===== config.mk =====
export PLATFORM = asap7
export DESIGN_NAME = ocm_coeff_loader_flat
export DESIGN_NICKNAME = d
export VERILOG_FILES = /design/src/rtl/ocm_coeff_loader_pkg.sv /design/src/rtl/ocm_coeff_loader_if.sv /design/src/rtl/ocm_coeff_loader_byte_packer.sv /design/src/rtl/ocm_coeff_loader.sv /design/src/flat_wrapper.sv
export SDC_FILE = /design/constraint.sdc
export NUM_CORES = 1
export LEC_CHECK = 0
export BUFFER_PORTS_ARGS = -buffer_cell BUFx4_ASAP7_75t_R
export CAP_MARGIN = 20
export CORE_MARGIN = 1
export CORE_UTILIZATION = 64
export CORNER = WC
export DETAILED_ROUTE_END_ITERATION = 16
export MAX_ROUTING_LAYER = M5
export PLACE_DENSITY = 0.9
export SLEW_MARGIN = 20
export SYNTH_ARGS = -nofsm -noshare
export SYNTH_HDL_FRONTEND = slang
export SYNTH_SLANG_ARGS = --single-unit

===== constraint.sdc =====
# times in ps, capacitances in fF
create_clock -name clk -period 1160 [get_ports clk]
set_clock_uncertainty 10 [all_clocks]
set_input_delay 174 -clock clk [delete_from_list [all_inputs] [get_ports clk]]
set_output_delay 174 -clock clk [all_outputs]
set_load 5 [all_outputs]

===== src/rtl/ocm_coeff_loader_pkg.sv =====
// Shared word/lane layout and loader state encoding for the OCM pulse-response path.
// Also used by the channel-side reader so both agree on lane order.
package ocm_pkg;
  localparam int SIGNAL_RESOLUTION = 8;
  localparam int OCM_DATA_W        = 64;
  localparam int OCM_ADDR_W        = 14;
  localparam int OCM_LANES         = OCM_DATA_W / SIGNAL_RESOLUTION;
  localparam int LANE_W            = $clog2(OCM_LANES);
  localparam int ADDR_STEP         = 4;
  localparam int MAX_WORDS         = 256;
  localparam int NUM_W             = $clog2(MAX_WORDS + 1);

  typedef enum logic [1:0] {IDLE, FILL, WRITE, DONE} loader_state_t;
endpackage


===== src/rtl/ocm_coeff_loader_if.sv =====
// Byte-source / OCM port-2 bundle of the coefficient loader; master = host side, slave = loader.
// Optional checksum output present when OCM_LOADER_CHECKSUM_EN is defined.
interface ocm_coeff_loader_if;
  import ocm_pkg::*;

  logic                         start;
  logic [OCM_ADDR_W-1:0]        base_addr;
  logic [NUM_W-1:0]             num_words;
  logic [SIGNAL_RESOLUTION-1:0] byte_in;
  logic                         byte_valid;
  logic                         byte_last;
  logic                         byte_ready;
  logic [OCM_ADDR_W-1:0]        addr2;
  logic                         wen2;
  logic [OCM_DATA_W-1:0]        writedata2;
  logic [OCM_LANES-1:0]         byteenable2;
  logic [7:0]                   location;
  logic                         busy;
  logic                         load_done;
`ifdef OCM_LOADER_CHECKSUM_EN
  logic [OCM_DATA_W-1:0]        checksum;
`endif

  modport master (
`ifdef OCM_LOADER_CHECKSUM_EN
    input  checksum,
`endif
    output start, base_addr, num_words, byte_in, byte_valid, byte_last,
    input  byte_ready, addr2, wen2, writedata2, byteenable2, location, busy, load_done
  );

  modport slave (
`ifdef OCM_LOADER_CHECKSUM_EN
    output checksum,
`endif
    input  start, base_addr, num_words, byte_in, byte_valid, byte_last,
    output byte_ready, addr2, wen2, writedata2, byteenable2, location, busy, load_done
  );
endinterface


===== src/rtl/ocm_coeff_loader_byte_packer.sv =====
// Packs accepted bytes into a 64-bit word, lane 0 first; the merged word is presented
// combinationally so the loader can latch it on the completing byte.
module ocm_byte_packer
  import ocm_pkg::*;
(
  input  logic                         clk,
  input  logic                         rstn,
  input  logic                         clear_i,
  input  logic                         accept_i,
  input  logic [SIGNAL_RESOLUTION-1:0] byte_i,
  input  logic                         last_i,
  output logic [OCM_DATA_W-1:0]        word_dat_o,
  output logic [OCM_LANES-1:0]         word_be_o,
  output logic                         word_full_o,
  output logic                         last_seen_o
);
  logic [LANE_W-1:0]     lane_q, lane_d;
  logic [OCM_DATA_W-1:0] data_q, data_d, merged_dat;
  logic [OCM_LANES-1:0]  mask_q, mask_d, merged_be;
  logic                  last_q, last_d;

  always_comb begin
    merged_dat = data_q;
    merged_dat[lane_q*SIGNAL_RESOLUTION +: SIGNAL_RESOLUTION] = byte_i;
    merged_be  = mask_q | (OCM_LANES'(1) << lane_q);
  end

  assign word_full_o = accept_i && ((lane_q == LANE_W'(OCM_LANES - 1)) || last_i);
  assign word_dat_o  = merged_dat;
  assign word_be_o   = merged_be;
  assign last_seen_o = last_q;

  // A completed word restarts from zero so a short final word has clean upper lanes.
  always_comb begin
    lane_d = lane_q;
    data_d = data_q;
    mask_d = mask_q;
    last_d = last_q;
    if (clear_i) begin
      lane_d = '0;
      data_d = '0;
      mask_d = '0;
      last_d = 1'b0;
    end else if (accept_i) begin
      last_d = last_q | last_i;
      if (word_full_o) begin
        lane_d = '0;
        data_d = '0;
        mask_d = '0;
      end else begin
        lane_d = lane_q + 1'b1;
        data_d = merged_dat;
        mask_d = merged_be;
      end
    end
  end

  always_ff @(posedge clk or negedge rstn) begin
    if (!rstn) begin
      lane_q <= '0;
      data_q <= '0;
      mask_q <= '0;
      last_q <= 1'b0;
    end else begin
      lane_q <= lane_d;
      data_q <= data_d;
      mask_q <= mask_d;
      last_q <= last_d;
    end
  end
endmodule


===== src/rtl/ocm_coeff_loader.sv =====
// Packs a coefficient byte stream into 64-bit words and writes them to OCM port 2 at stepped addresses.
// Build option OCM_LOADER_CHECKSUM_EN adds an XOR checksum of all written words.
module ocm_coeff_loader
  import ocm_pkg::*;
(
  input  logic               clk,
  input  logic               rstn,
  ocm_coeff_loader_if.slave  bus
);
  loader_state_t         state_q;
  logic [OCM_ADDR_W-1:0] base_q, addr2_q;
  logic [NUM_W-1:0]      num_q, words_q;
  logic                  wen2_q, load_done_q, busy_q, rdy_q;
  logic [OCM_DATA_W-1:0] wdata_q;
  logic [OCM_LANES-1:0]  be_q;
`ifdef OCM_LOADER_CHECKSUM_EN
  logic [OCM_DATA_W-1:0] checksum_q;
`endif

  logic                  start_acc, accept, word_full, last_seen;
  logic [OCM_DATA_W-1:0] word_dat;
  logic [OCM_LANES-1:0]  word_be;

  assign start_acc = (state_q == IDLE) && bus.start;
  assign accept    = bus.byte_valid && rdy_q;

  ocm_byte_packer u_packer (
    .clk         (clk),
    .rstn        (rstn),
    .clear_i     (start_acc),
    .accept_i    (accept),
    .byte_i      (bus.byte_in),
    .last_i      (bus.byte_last),
    .word_dat_o  (word_dat),
    .word_be_o   (word_be),
    .word_full_o (word_full),
    .last_seen_o (last_seen)
  );

  always_ff @(posedge clk or negedge rstn) begin
    if (!rstn) begin
      state_q     <= IDLE;
      base_q      <= '0;
      num_q       <= '0;
      words_q     <= '0;
      addr2_q     <= '0;
      wen2_q      <= 1'b0;
      wdata_q     <= '0;
      be_q        <= '0;
      load_done_q <= 1'b0;
      busy_q      <= 1'b0;
      rdy_q       <= 1'b0;
`ifdef OCM_LOADER_CHECKSUM_EN
      checksum_q  <= '0;
`endif
    end else begin
      case (state_q)
        IDLE: if (bus.start) begin
          base_q  <= bus.base_addr;
          num_q   <= bus.num_words;
          words_q <= '0;
          busy_q  <= 1'b1;
          rdy_q   <= (bus.num_words != '0);
          state_q <= FILL;
`ifdef OCM_LOADER_CHECKSUM_EN
          checksum_q <= '0;
`endif
        end
        FILL: begin
          // A zero-length load passes through FILL without ever raising byte_ready.
          if (num_q == '0) begin
            load_done_q <= 1'b1;
            state_q     <= DONE;
          end else if (word_full) begin
            rdy_q   <= 1'b0;
            wen2_q  <= 1'b1;
            addr2_q <= base_q + OCM_ADDR_W'(words_q) * OCM_ADDR_W'(ADDR_STEP);
            wdata_q <= word_dat;
            be_q    <= word_be;
            words_q <= words_q + 1'b1;
            state_q <= WRITE;
          end
        end
        WRITE: begin
          wen2_q <= 1'b0;
          be_q   <= '0;
`ifdef OCM_LOADER_CHECKSUM_EN
          checksum_q <= checksum_q ^ wdata_q;
`endif
          if ((words_q < num_q) && !last_seen) begin
            rdy_q   <= 1'b1;
            state_q <= FILL;
          end else begin
            load_done_q <= 1'b1;
            state_q     <= DONE;
          end
        end
        DONE: begin
          load_done_q <= 1'b0;
          busy_q      <= 1'b0;
          state_q     <= IDLE;
        end
        default: state_q <= IDLE;
      endcase
    end
  end

  assign bus.byte_ready  = rdy_q;
  assign bus.addr2       = addr2_q;
  assign bus.wen2        = wen2_q;
  assign bus.writedata2  = wdata_q;
  assign bus.byteenable2 = be_q;
  assign bus.location    = words_q[7:0];
  assign bus.busy        = busy_q;
  assign bus.load_done   = load_done_q;
`ifdef OCM_LOADER_CHECKSUM_EN
  assign bus.checksum    = checksum_q;
`endif
endmodule


===== src/flat_wrapper.sv =====
// flat-port wrapper written by rule: the top's interface ports become plain ports
module ocm_coeff_loader_flat import ocm_pkg::*;
  (clk, rstn, bus_start, bus_base_addr, bus_num_words, bus_byte_in, bus_byte_valid, bus_byte_last, bus_byte_ready, bus_addr2, bus_wen2, bus_writedata2, bus_byteenable2, bus_location, bus_busy, bus_load_done);
  ocm_coeff_loader_if bus_i ();
  input  logic clk;
  input  logic rstn;
  input wire logic [$bits(bus_i.start)-1:0] bus_start;
  input wire logic [$bits(bus_i.base_addr)-1:0] bus_base_addr;
  input wire logic [$bits(bus_i.num_words)-1:0] bus_num_words;
  input wire logic [$bits(bus_i.byte_in)-1:0] bus_byte_in;
  input wire logic [$bits(bus_i.byte_valid)-1:0] bus_byte_valid;
  input wire logic [$bits(bus_i.byte_last)-1:0] bus_byte_last;
  output wire logic [$bits(bus_i.byte_ready)-1:0] bus_byte_ready;
  output wire logic [$bits(bus_i.addr2)-1:0] bus_addr2;
  output wire logic [$bits(bus_i.wen2)-1:0] bus_wen2;
  output wire logic [$bits(bus_i.writedata2)-1:0] bus_writedata2;
  output wire logic [$bits(bus_i.byteenable2)-1:0] bus_byteenable2;
  output wire logic [$bits(bus_i.location)-1:0] bus_location;
  output wire logic [$bits(bus_i.busy)-1:0] bus_busy;
  output wire logic [$bits(bus_i.load_done)-1:0] bus_load_done;
  assign bus_i.start = bus_start;
  assign bus_i.base_addr = bus_base_addr;
  assign bus_i.num_words = bus_num_words;
  assign bus_i.byte_in = bus_byte_in;
  assign bus_i.byte_valid = bus_byte_valid;
  assign bus_i.byte_last = bus_byte_last;
  assign bus_byte_ready = bus_i.byte_ready;
  assign bus_addr2 = bus_i.addr2;
  assign bus_wen2 = bus_i.wen2;
  assign bus_writedata2 = bus_i.writedata2;
  assign bus_byteenable2 = bus_i.byteenable2;
  assign bus_location = bus_i.location;
  assign bus_busy = bus_i.busy;
  assign bus_load_done = bus_i.load_done;
  ocm_coeff_loader u_core (.clk(clk), .rstn(rstn), .bus(bus_i));
endmodule

==> results.txt, run 1 <==
Status - complete, no violations
Initial drt markers - 349
Core area - 232 um2
Slew Viols, Final - 0
Fin. Hold Viols - 0
DRC - 0
Post-synth top cells - DFFASRHQNx1, INVx1, BUFx2
CTS buffer count - 17
Seq pwr share - 46.4%
Placed Area - 166 um2
CTS clock-pin slew for the worst setup and hold paths - 27 ps
CP Launch Type - register
CTS tree - built
Clk buf depth - 2
Post-CTS Setup Bufs - 0
HP Class - input pin to async pin
Root buf cell - BUFx4
Rows - 56
Setup tns final - 0 ps
Cell taking the most area after synthesis - DFFASRHQNx1
Drt first pass iters - 4
Cell Pwr Density - 1440 nW/um2
Leakage - 2000 nW
Area fraction of the dominant cell type after synthesis - 50.2%
Max Cap Violations - 0
Vias per cell - 7.18
Initial Util - 65.2%
Post-CTS Hold Fix Bufs - 0
Highest clock rate - 1260 MHz
Port Buffer Count - 133
Chip Width - 17.4 um
Synth warnings - 1
Number of global-route vias before repair - 9119
Routed Antenna Nets - 0
Tmin final - 794 ps
Nets - 1305
RSZ-0062 raised after global routing - no
Syn-to-layout area delta - 13.9%
Pin count of the biggest net entering global routing - 81
Seq cells post-synth - 200
Final Instance Area - 172 um2
Crit path required time - 1245 ps
Critical path arrival - 879 ps
Seq/Total Area, Yosys - 50.2%
Int Pwr - 178 uW
Layout cell share with drive strength beyond 1 - 26.7%
Crit share post-route - 68.4%
Slew margin rel. - 27.8%
Asr flop ratio synth - 100%
Diode count - 0
Switching power - 68.3 uW
# IOs - 134
# clock sinks - 200
Critical Path End Type - register
Sw Share - 27.4%
Comb pwr share - 5.6%
Gate count of the mapped netlist - 1041
Post-CTS sizing - 0
Setup Viol. Count Final - 0
Post-synthesis cell type count - 39
Setup CP Type - register to register
DR vias - 9988
Worst-skew pair later-pin latency - 134 ps
RePlAce Congestion - 0.614
Clock power share - 48.1%
Slew at the pin with the worst max-slew slack - 231 ps
Worst VDD drop - 0.884 mV
H-tree depth - 4
Commonest register cell after synthesis - DFFASRHQNx1
Die area - 302 um2
GR Util All Layers - 14.6%
Global-route wire length before repair - 4450 um
Mapped Avg Cell Area - 0.145 um2
Crit path max fanout - 24
DIE HEIGHT - 17.4 um
GRT overflow - 0
Mapped Area - 151 um2
Largest cells by area after synthesis - DFFASRHQNx1, BUFx2, OA211x2
Routed wire length - 2770 um
Cell with the most instances after synthesis - DFFASRHQNx1
Drt wl/cell - 1.99 um
DP Wirelength - 1900 um
layout make-up:
class / count / area, um2
clock buffers: 21 / 4.02
clock inverters: 11 / 1.27
fillers: 1033 / 59.7
inverters: 180 / 7.93
multi-input cells: 511 / 54.5
flip-flops and latches: 200 / 75.8
well taps: 112 / 3.27
tie cells: 200 / 8.75
repair buffers: 157 / 16.6
kinds of logic (layout without fill, tap and decap cells):
group	Yosys count	in the layout	share of synthesized area, %
and+or+nand+nor	183	183	11.1
other	1	200	0.0289
xor gates and xnor gates	19	19	2.02
AOI/OAI and AO/OA	300	300	22.1
buffers and inverters	329	369	13.7
adders and majority gates	9	9	0.878
DFF	200	200	50.2
registers in the layout (all words and copies together) (netlist names):
signal and count:
u_core.bus.wen2 1, u_core.base_q 14, u_core.bus.byte_ready 1, u_core.bus.busy 1
u_core.bus.addr2 14, u_core.words_q 9, u_core.bus.writedata2 64, u_core.u_packer.mask_q 8
u_core.u_packer.lane_q 3, u_core.state_q 2, u_core.bus.byteenable2 8, u_core.u_packer.last_seen_o 1
u_core.num_q 9, u_core.bus.load_done 1, u_core.u_packer.data_q 64
critical path: stages (launching register included):
cell and delay [ps]:
DFFASRHQNx1 134, INVx3 35, AND3x1 137, OA21x2 84, OAI21x1 47, OR2x2 77, BUFx6f 49, BUFx2 88
AO21x1 64, NAND2x2 18
power groups by stage:
stage / combinational [mW] / sequential (mW) / clock, mW
2_1_floorplan: 0.00725 / 0.118 / 0
3_3_place_gp: 0.0129 / 0.118 / 0
3_5_place_dp: 0.0131 / 0.118 / 0
4_1_cts: 0.0131 / 0.115 / 0.120
5_1_grt: 0.0147 / 0.115 / 0.125
6_report: 0.0138 / 0.115 / 0.120
cell usage in the layout, fill, tap and decap left out, types with 4 or more instances in the layout:
cell	n
AND2x2	21
AND3x1	13
AO21x1	66
AO22x1	6
AO32x1	56
AOI21x1	68
BUFx10	21
BUFx2	10
BUFx4	133
DFFASRHQNx1	200
INVx1	177
INVx3	5
INVx6	4
MAJx2	7
NAND2x1	74
NAND2x2	8
NOR2x1	39
OA211x2	70
OA21x2	16
OAI21x1	8
OR2x2	4
OR3x1	16
TIEHIx1	200
XNOR2x2	15
XOR2x2	4
final timing paths:
kind | from | end | slack (ps) | cells past startpoint
worst max-delay path | u_core.u_packer.lane_q[0] | u_core.bus.byteenable2[4] | 366 | 9
worst min-delay path | rstn | u_core.bus.writedata2[37] | 51 | 1
worst max register to register | u_core.u_packer.lane_q[0] | u_core.bus.byteenable2[4] | 366 | 9
worst min register to register | u_core.bus.writedata2[20] | u_core.bus.writedata2[20] | 73 | 1
max in group asynchronous | rstn | u_core.u_packer.data_q[11] | 882 | 4
min in group clk | bus_base_addr[1] | u_core.base_q[1] | 70 | 2
metal layers:
layer / wire (um) / vias to the layer above / track usage, %
M7: 0 / - / -
M6: 0 / 0 / -
M5: 107 / 0 / 3.40
M4: 369 / 108 / 2.56
M3: 1400 / 865 / 22.6
M2: 891 / 5412 / 26.6
M1: - / 3603 / -
per-stage QoR:
stage	setup WS, ps	hold WS (ps)	cells	total power, mW	util (%)
3_3_place_gp	376	73.2	1349	0.131	71.1
6_report	366	51.0	1392	0.249	74.3
4_1_cts	351	54.3	1386	0.248	73.7
3_5_place_dp	357	74.6	1354	0.132	71.4
5_1_grt	356	48.9	1392	0.255	74.3
2_1_floorplan	543	70.4	1240	0.126	-
(Power assumes the default switching activity.)
==> run 2: changes to the inputs <==
Settings changed: CORE_UTILIZATION 64 to 59, PLACE_DENSITY 0.9 to 0.84.
Clock period 1160 ps to 830 ps, I/O delays scaled along.
==> run 2 against run 1 <==
The flow now finishes with violations (negative hold slack). Die area is 7.5% higher. Largest cell class unchanged. Register-to-register slack worse by 210 ps. Design area hardly changed. Setup slack worse by 210 ps. Largest power group is now sequential cells. Combinational power is 37% higher. Highest routed layer unchanged. Non-clock buffer count is 1 lower. Critical path depth is 2 higher.
==> results.txt, run 2 (same netlist as run 1, synthesis figures left out) <==
GR Util All Layers - 13.0% (was 14.6%)
Core area - 249 um2 (was 232 um2)
Critical path arrival - 758 ps (was 879 ps)
Cell Pwr Density - 1960 nW/um2 (was 1440 nW/um2)
Number of global-route vias before repair - 8613 (was 9119)
Hold WS - -0.981 ps (was 51.0 ps)
H-tree depth - 4 (unchanged)
Seq pwr share - 47.8% (was 46.4%)
Post-CTS Setup Bufs - 0 (unchanged)
Chip Width - 18.0 um (was 17.4 um)
CP cell instances - NOR2x1, FAx1, INVx1, FAx1, MAJx2, MAJx2, AO22x1, AOI211x1, AND2x2, XNOR2x2, AO21x1 (was INVx3, AND3x1, OA21x2, OAI21x1, OR2x2, BUFx6f, BUFx2, AO21x1, NAND2x2)
GRT overflow - 0 (unchanged)
Syn-to-layout area delta - 14.0% (was 13.9%)
Worst-skew pair later-pin latency - 128 ps (was 134 ps)
Status - complete, but fails checks (was complete, no violations)
Leakage - 1980 nW (was 2000 nW)
Clk buf depth - 2 (unchanged)
CTS clock-pin slew for the worst setup and hold paths - 30 ps (was 27 ps)
Top Metal Used - M5 (unchanged)
Comb pwr share - 5.6% (about the same)
# IOs - 134 (unchanged)
Die area - 324 um2 (was 302 um2)
Port Buffer Count - 133 (unchanged)
Tmin final - 676 ps (was 794 ps)
Max Cap Violations - 0 (unchanged)
Total power - 337 uW (was 249 uW)
Crit path max-delay cell type - DFFASRHQNx1 (was AND3x1)
Nets - 1304 (was 1305)
Fin. Hold Viols - 1 (was 0)
Critical Path End Type - register (unchanged)
Setup CP Type - register to register (unchanged)
Worst VDD drop - 0.985 mV (was 0.884 mV)
Drt wl/cell - 1.93 um (was 1.99 um)
Sw Share - 28.3% (was 27.4%)
DRC - 0 (unchanged)
Root buf cell - BUFx4 (unchanged)
HP Class - input pin to async pin (unchanged)
Most frequent cells in the layout - DFFASRHQNx1, TIEHIx1, INVx1, BUFx4, NAND2x1 (unchanged)
Clock power share - 46.6% (was 48.1%)
Diode count - 0 (unchanged)
Int Pwr - 240 uW (was 178 uW)
Crit-path max cell delay - 128 ps (was 137 ps)
Global-route wire length before repair - 4280 um (was 4450 um)
Failing checks - negative hold slack
Setup Viol. Count Final - 0 (unchanged)
RSZ-0062 raised after global routing - no (unchanged)
Crit share post-route - 81.4% (was 68.4%)
DR vias - 9801 (was 9988)
Post-CTS Hold Fix Bufs - 0 (unchanged)
Pin count of the biggest net entering global routing - 91 (was 81)
Highest clock rate - 1480 MHz (was 1260 MHz)
Layout cell share with drive strength beyond 1 - 26.5% (was 26.7%)
CTS tree - built (unchanged)
Initial drt markers - 330 (was 349)
Switching power - 95.4 uW (was 68.3 uW)
Rows - 58 (was 56)
Slew Viols, Final - 0 (unchanged)
Routed wire length - 2690 um (was 2770 um)
Slew margin rel. - 23.4% (was 27.8%)
Crit path max fanout - 8 (was 24)
CP Launch Type - register (unchanged)
Setup tns final - 0 ps (unchanged)
Slew at the pin with the worst max-slew slack - 245 ps (was 231 ps)
DIE HEIGHT - 18.0 um (was 17.4 um)
M2 Wirelength - 972 um (was 891 um)
Vias per cell - 7.04 (was 7.18)
# clock sinks - 200 (unchanged)
CP delay by family, top - adder cells (was simple AND/OR/NAND/NOR gates)
Routed wl M4 - 325 um (was 369 um)
DP Wirelength - 1860 um (was 1900 um)
M3 WL post-DR - 1320 um (was 1400 um)
RePlAce Congestion - 0.614 (about the same)
Crit path buffers/inverters - 1 (was 3)
Routed Antenna Nets - 0 (unchanged)
Crit path required time - 913 ps (was 1245 ps)
Initial Util - 60.6% (was 65.2%)
Drt first pass iters - 4 (unchanged)
Post-CTS sizing - 0 (unchanged)
CTS buffer count - 17 (unchanged)
[run 2: changes by cell type in the layout (fill, tap and decap cells not counted), sizes merged]
cell     previous run  this run
INV               190       187
CKINVDC             1         4
BUF               178       175
[run 2: worst paths after layout]
path	start	end	slack, ps	depth (start not counted)
worst max-delay path	u_core.words_q[0]	u_core.bus.addr2[13]	154	11
worst min-delay path	rstn	u_core.bus.writedata2[38]	-1	1
worst max register to register	u_core.words_q[0]	u_core.bus.addr2[13]	154	11
worst min register to register	u_core.bus.writedata2[16]	u_core.bus.writedata2[16]	73	1
max in group asynchronous	rstn	u_core.u_packer.data_q[59]	562	4
min in group clk	bus_base_addr[2]	u_core.base_q[2]	30	2
[run 2: layout make-up]
type	instances	area, um2
clock buffer	19	3.51
clock inverter	11	1.95
fill	1218	77.2
inverter	180	7.93
multi-input combinational	511	54.5
sequential	200	75.8
tap	116	3.38
tie	200	8.75
timing repair buffer	156	16.4
[run 2: metal layers]
layer  GRT usage, %  up-vias
M7                -        -
M5             2.50        0
M4             2.24       85
M6                -        0
M1                -     3599
M3             19.2      797
M2             25.5     5320
[run 2: through the flow]
step	area, um2	cells	hold WS (ps)	setup WS (ps)	util, %
3_3_place_gp	165	1357	73.2	173	66.3
3_5_place_dp	166	1359	74.3	162	66.4
2_1_floorplan	160	1240	70.4	213	-
4_1_cts	171	1389	8.31	155	68.6
5_1_grt	172	1393	1.74	128	69.1
6_report	172	1393	-0.981	154	69.1
[run 2: power groups by stage]
stage               sequential, mW  clock, mW  combinational [mW]
floorplan                    0.165          0             0.00959
global placement             0.165          0              0.0176
detailed placement           0.165          0              0.0177
CTS                          0.161      0.158              0.0177
global route                 0.161      0.165              0.0202
finish                       0.161      0.157              0.0189
==> run 3: changes to the inputs <==
Clock period 830 ps to 637 ps, I/O delays scaled along.
==> run 3 against run 2 <==
The flow still finishes with violations (negative hold slack). Fmax is 10% higher. Wire length is 2.5% higher. Sequential cell count stayed put. Non-clock buffer count is 26 higher. Critical path depth stayed put. Core utilization is 0.60 points higher. Global-route usage is 0.42 points higher. Combinational power is 31% higher. Final cell count is 2.0% higher. Clock-buffer cell count is 3 higher.
==> results.txt, run 3 (same netlist as run 1, synthesis figures left out) <==
Diode count - 0 (unchanged)
GRT overflow - 0 (unchanged)
Slew Viols, Final - 0 (unchanged)
GR Util All Layers - 13.4% (was 13.0%)
# IOs - 134 (unchanged)
Routed wire length - 2760 um (was 2690 um)
Max Cap Violations - 0 (unchanged)
Setup tns final - 0 ps (unchanged)
Most frequent cells in the layout - DFFASRHQNx1, TIEHIx1, INVx1, BUFx4, NAND2x1 (unchanged)
Slew at the pin with the worst max-slew slack - 286 ps (was 245 ps)
Fin. Hold Viols - 7 (was 1)
Rows - 58 (unchanged)
Syn-to-layout area delta - 14.9% (was 14.0%)
Total power - 456 uW (was 337 uW)
DIE HEIGHT - 18.0 um (unchanged)
DP Wirelength - 1910 um (was 1860 um)
Layout cell share with drive strength beyond 1 - 28.1% (was 26.5%)
Drt wl/cell - 1.94 um (was 1.93 um)
Status - complete, but fails checks (unchanged)
Worst VDD drop - 1.30 mV (was 0.985 mV)
Clk buf depth - 2 (unchanged)
Crit path max fanout - 3 (was 8)
Core area - 249 um2 (unchanged)
CTS buffer count - 17 (unchanged)
CTS clock-pin slew for the worst setup and hold paths - 30 ps (about the same)
Number of global-route vias before repair - 8793 (was 8613)
Final Instance Area - 174 um2 (was 172 um2)
Initial Util - 60.6% (unchanged)
H-tree depth - 4 (unchanged)
Cell Pwr Density - 2620 nW/um2 (was 1960 nW/um2)
Slew margin rel. - 10.6% (was 23.4%)
Worst-skew pair later-pin latency - 128 ps (about the same)
Nets - 1330 (was 1304)
Final Util - 69.6% (was 69.1%)
Hold WS - -5.45 ps (was -0.981 ps)
Setup CP Type - register to register (unchanged)
Chip Width - 18.0 um (unchanged)
DR vias - 9939 (was 9801)
# clock sinks - 200 (unchanged)
Placed Area - 167 um2 (was 166 um2)
Initial drt markers - 326 (was 330)
Setup Viol. Count Final - 0 (unchanged)
RePlAce Congestion - 0.627 (was 0.614)
Die area - 324 um2 (unchanged)
Global-route wire length before repair - 4390 um (was 4280 um)
Port Buffer Count - 133 (unchanged)
Routed Antenna Nets - 0 (unchanged)
CTS tree - built (unchanged)
Root buf cell - BUFx4 (unchanged)
Highest clock rate - 1630 MHz (was 1480 MHz)
Pin count of the biggest net entering global routing - 98 (was 91)
DRC - 0 (unchanged)
Critical path arrival - 697 ps (was 758 ps)
Tmin final - 612 ps (was 676 ps)
Leakage - 2010 nW (was 1980 nW)
Drt first pass iters - 6 (was 4)
HP Class - input pin to async pin (unchanged)
Critical Path End Type - register (unchanged)
Vias per cell - 6.99 (was 7.04)
Worst Reg-to-Reg Cells - 11 (unchanged)
CP Launch Type - register (unchanged)
Failing checks - negative hold slack (unchanged)
Crit path required time - 722 ps (was 913 ps)
Crit share post-route - 96.1% (was 81.4%)
Fill count - 1229 (was 1218)
run 3: final timing paths:
kind                                        endpoint                 startpoint  slack, ps
max                             u_core.bus.addr2[13]           u_core.base_q[2]         25
min                        u_core.bus.writedata2[37]                       rstn         -5
max reg2reg                     u_core.bus.addr2[13]           u_core.base_q[2]         25
min reg2reg                u_core.bus.writedata2[40]  u_core.bus.writedata2[40]         73
max in group asynchronous  u_core.bus.byteenable2[1]                       rstn        417
min in group clk                     u_core.num_q[3]           bus_num_words[3]         24
run 3: final cells by class:
type | instances | area (um2) | area share, %
multi-input cells | 511 | 54.5 | 31.4
clock inverters | 10 | 1.43 | 0.822
flip-flops and latches | 200 | 75.8 | 43.6
repair buffers | 182 | 17.7 | 10.2
clock buffers | 22 | 4.17 | 2.40
tie cells | 200 | 8.75 | 5.03
inverters | 180 | 7.93 | 4.56
well taps | 116 | 3.38 | 1.95
run 3: metal layers:
metal	vias to the layer above	GRT usage (%)	routed length (um)
M1	3654	-	-
M7	-	-	0
M2	5467	25.9	1010
M3	727	20.2	1370
M4	91	2.57	305
M6	0	-	0
M5	0	2.31	75
run 3: what timing repair did:
action	4_1_cts	5_1_grt
endpoints found under the setup margin	1	2
pin swaps	1	2
setup buffers	0	2
hold buffers	16	1
hold endpoints to repair	104	1
resized for setup	0	0
run 3: power breakdown:
part / internal, mW / leakage, nW / switching (mW)
Combinational: 0.00583 / 1400 / 0.0174
Sequential: 0.209 / 506 / 0
Clock: 0.113 / 102 / 0.108
Total: 0.328 / 2010 / 0.126
run 3: worst max-delay path, cell delays in order, from the launching register on:
cell	delay, ps
DFFASRHQNx1	98
NOR2x1	40
FAx1	52
INVx1	33
FAx1	53
MAJx2	51
MAJx2	39
AO22x1	49
AOI211x1	39
AND2x2	46
XNOR2x2	43
AO21x1	27
run 3: per-stage QoR:
stage	cells	worst slack, ps
after floorplan	1240	20.3
after global placement	1366	20.7
after detailed placement	1368	6.19
after CTS	1416	5.99
after global routing	1421	-0.338
final	1421	24.7
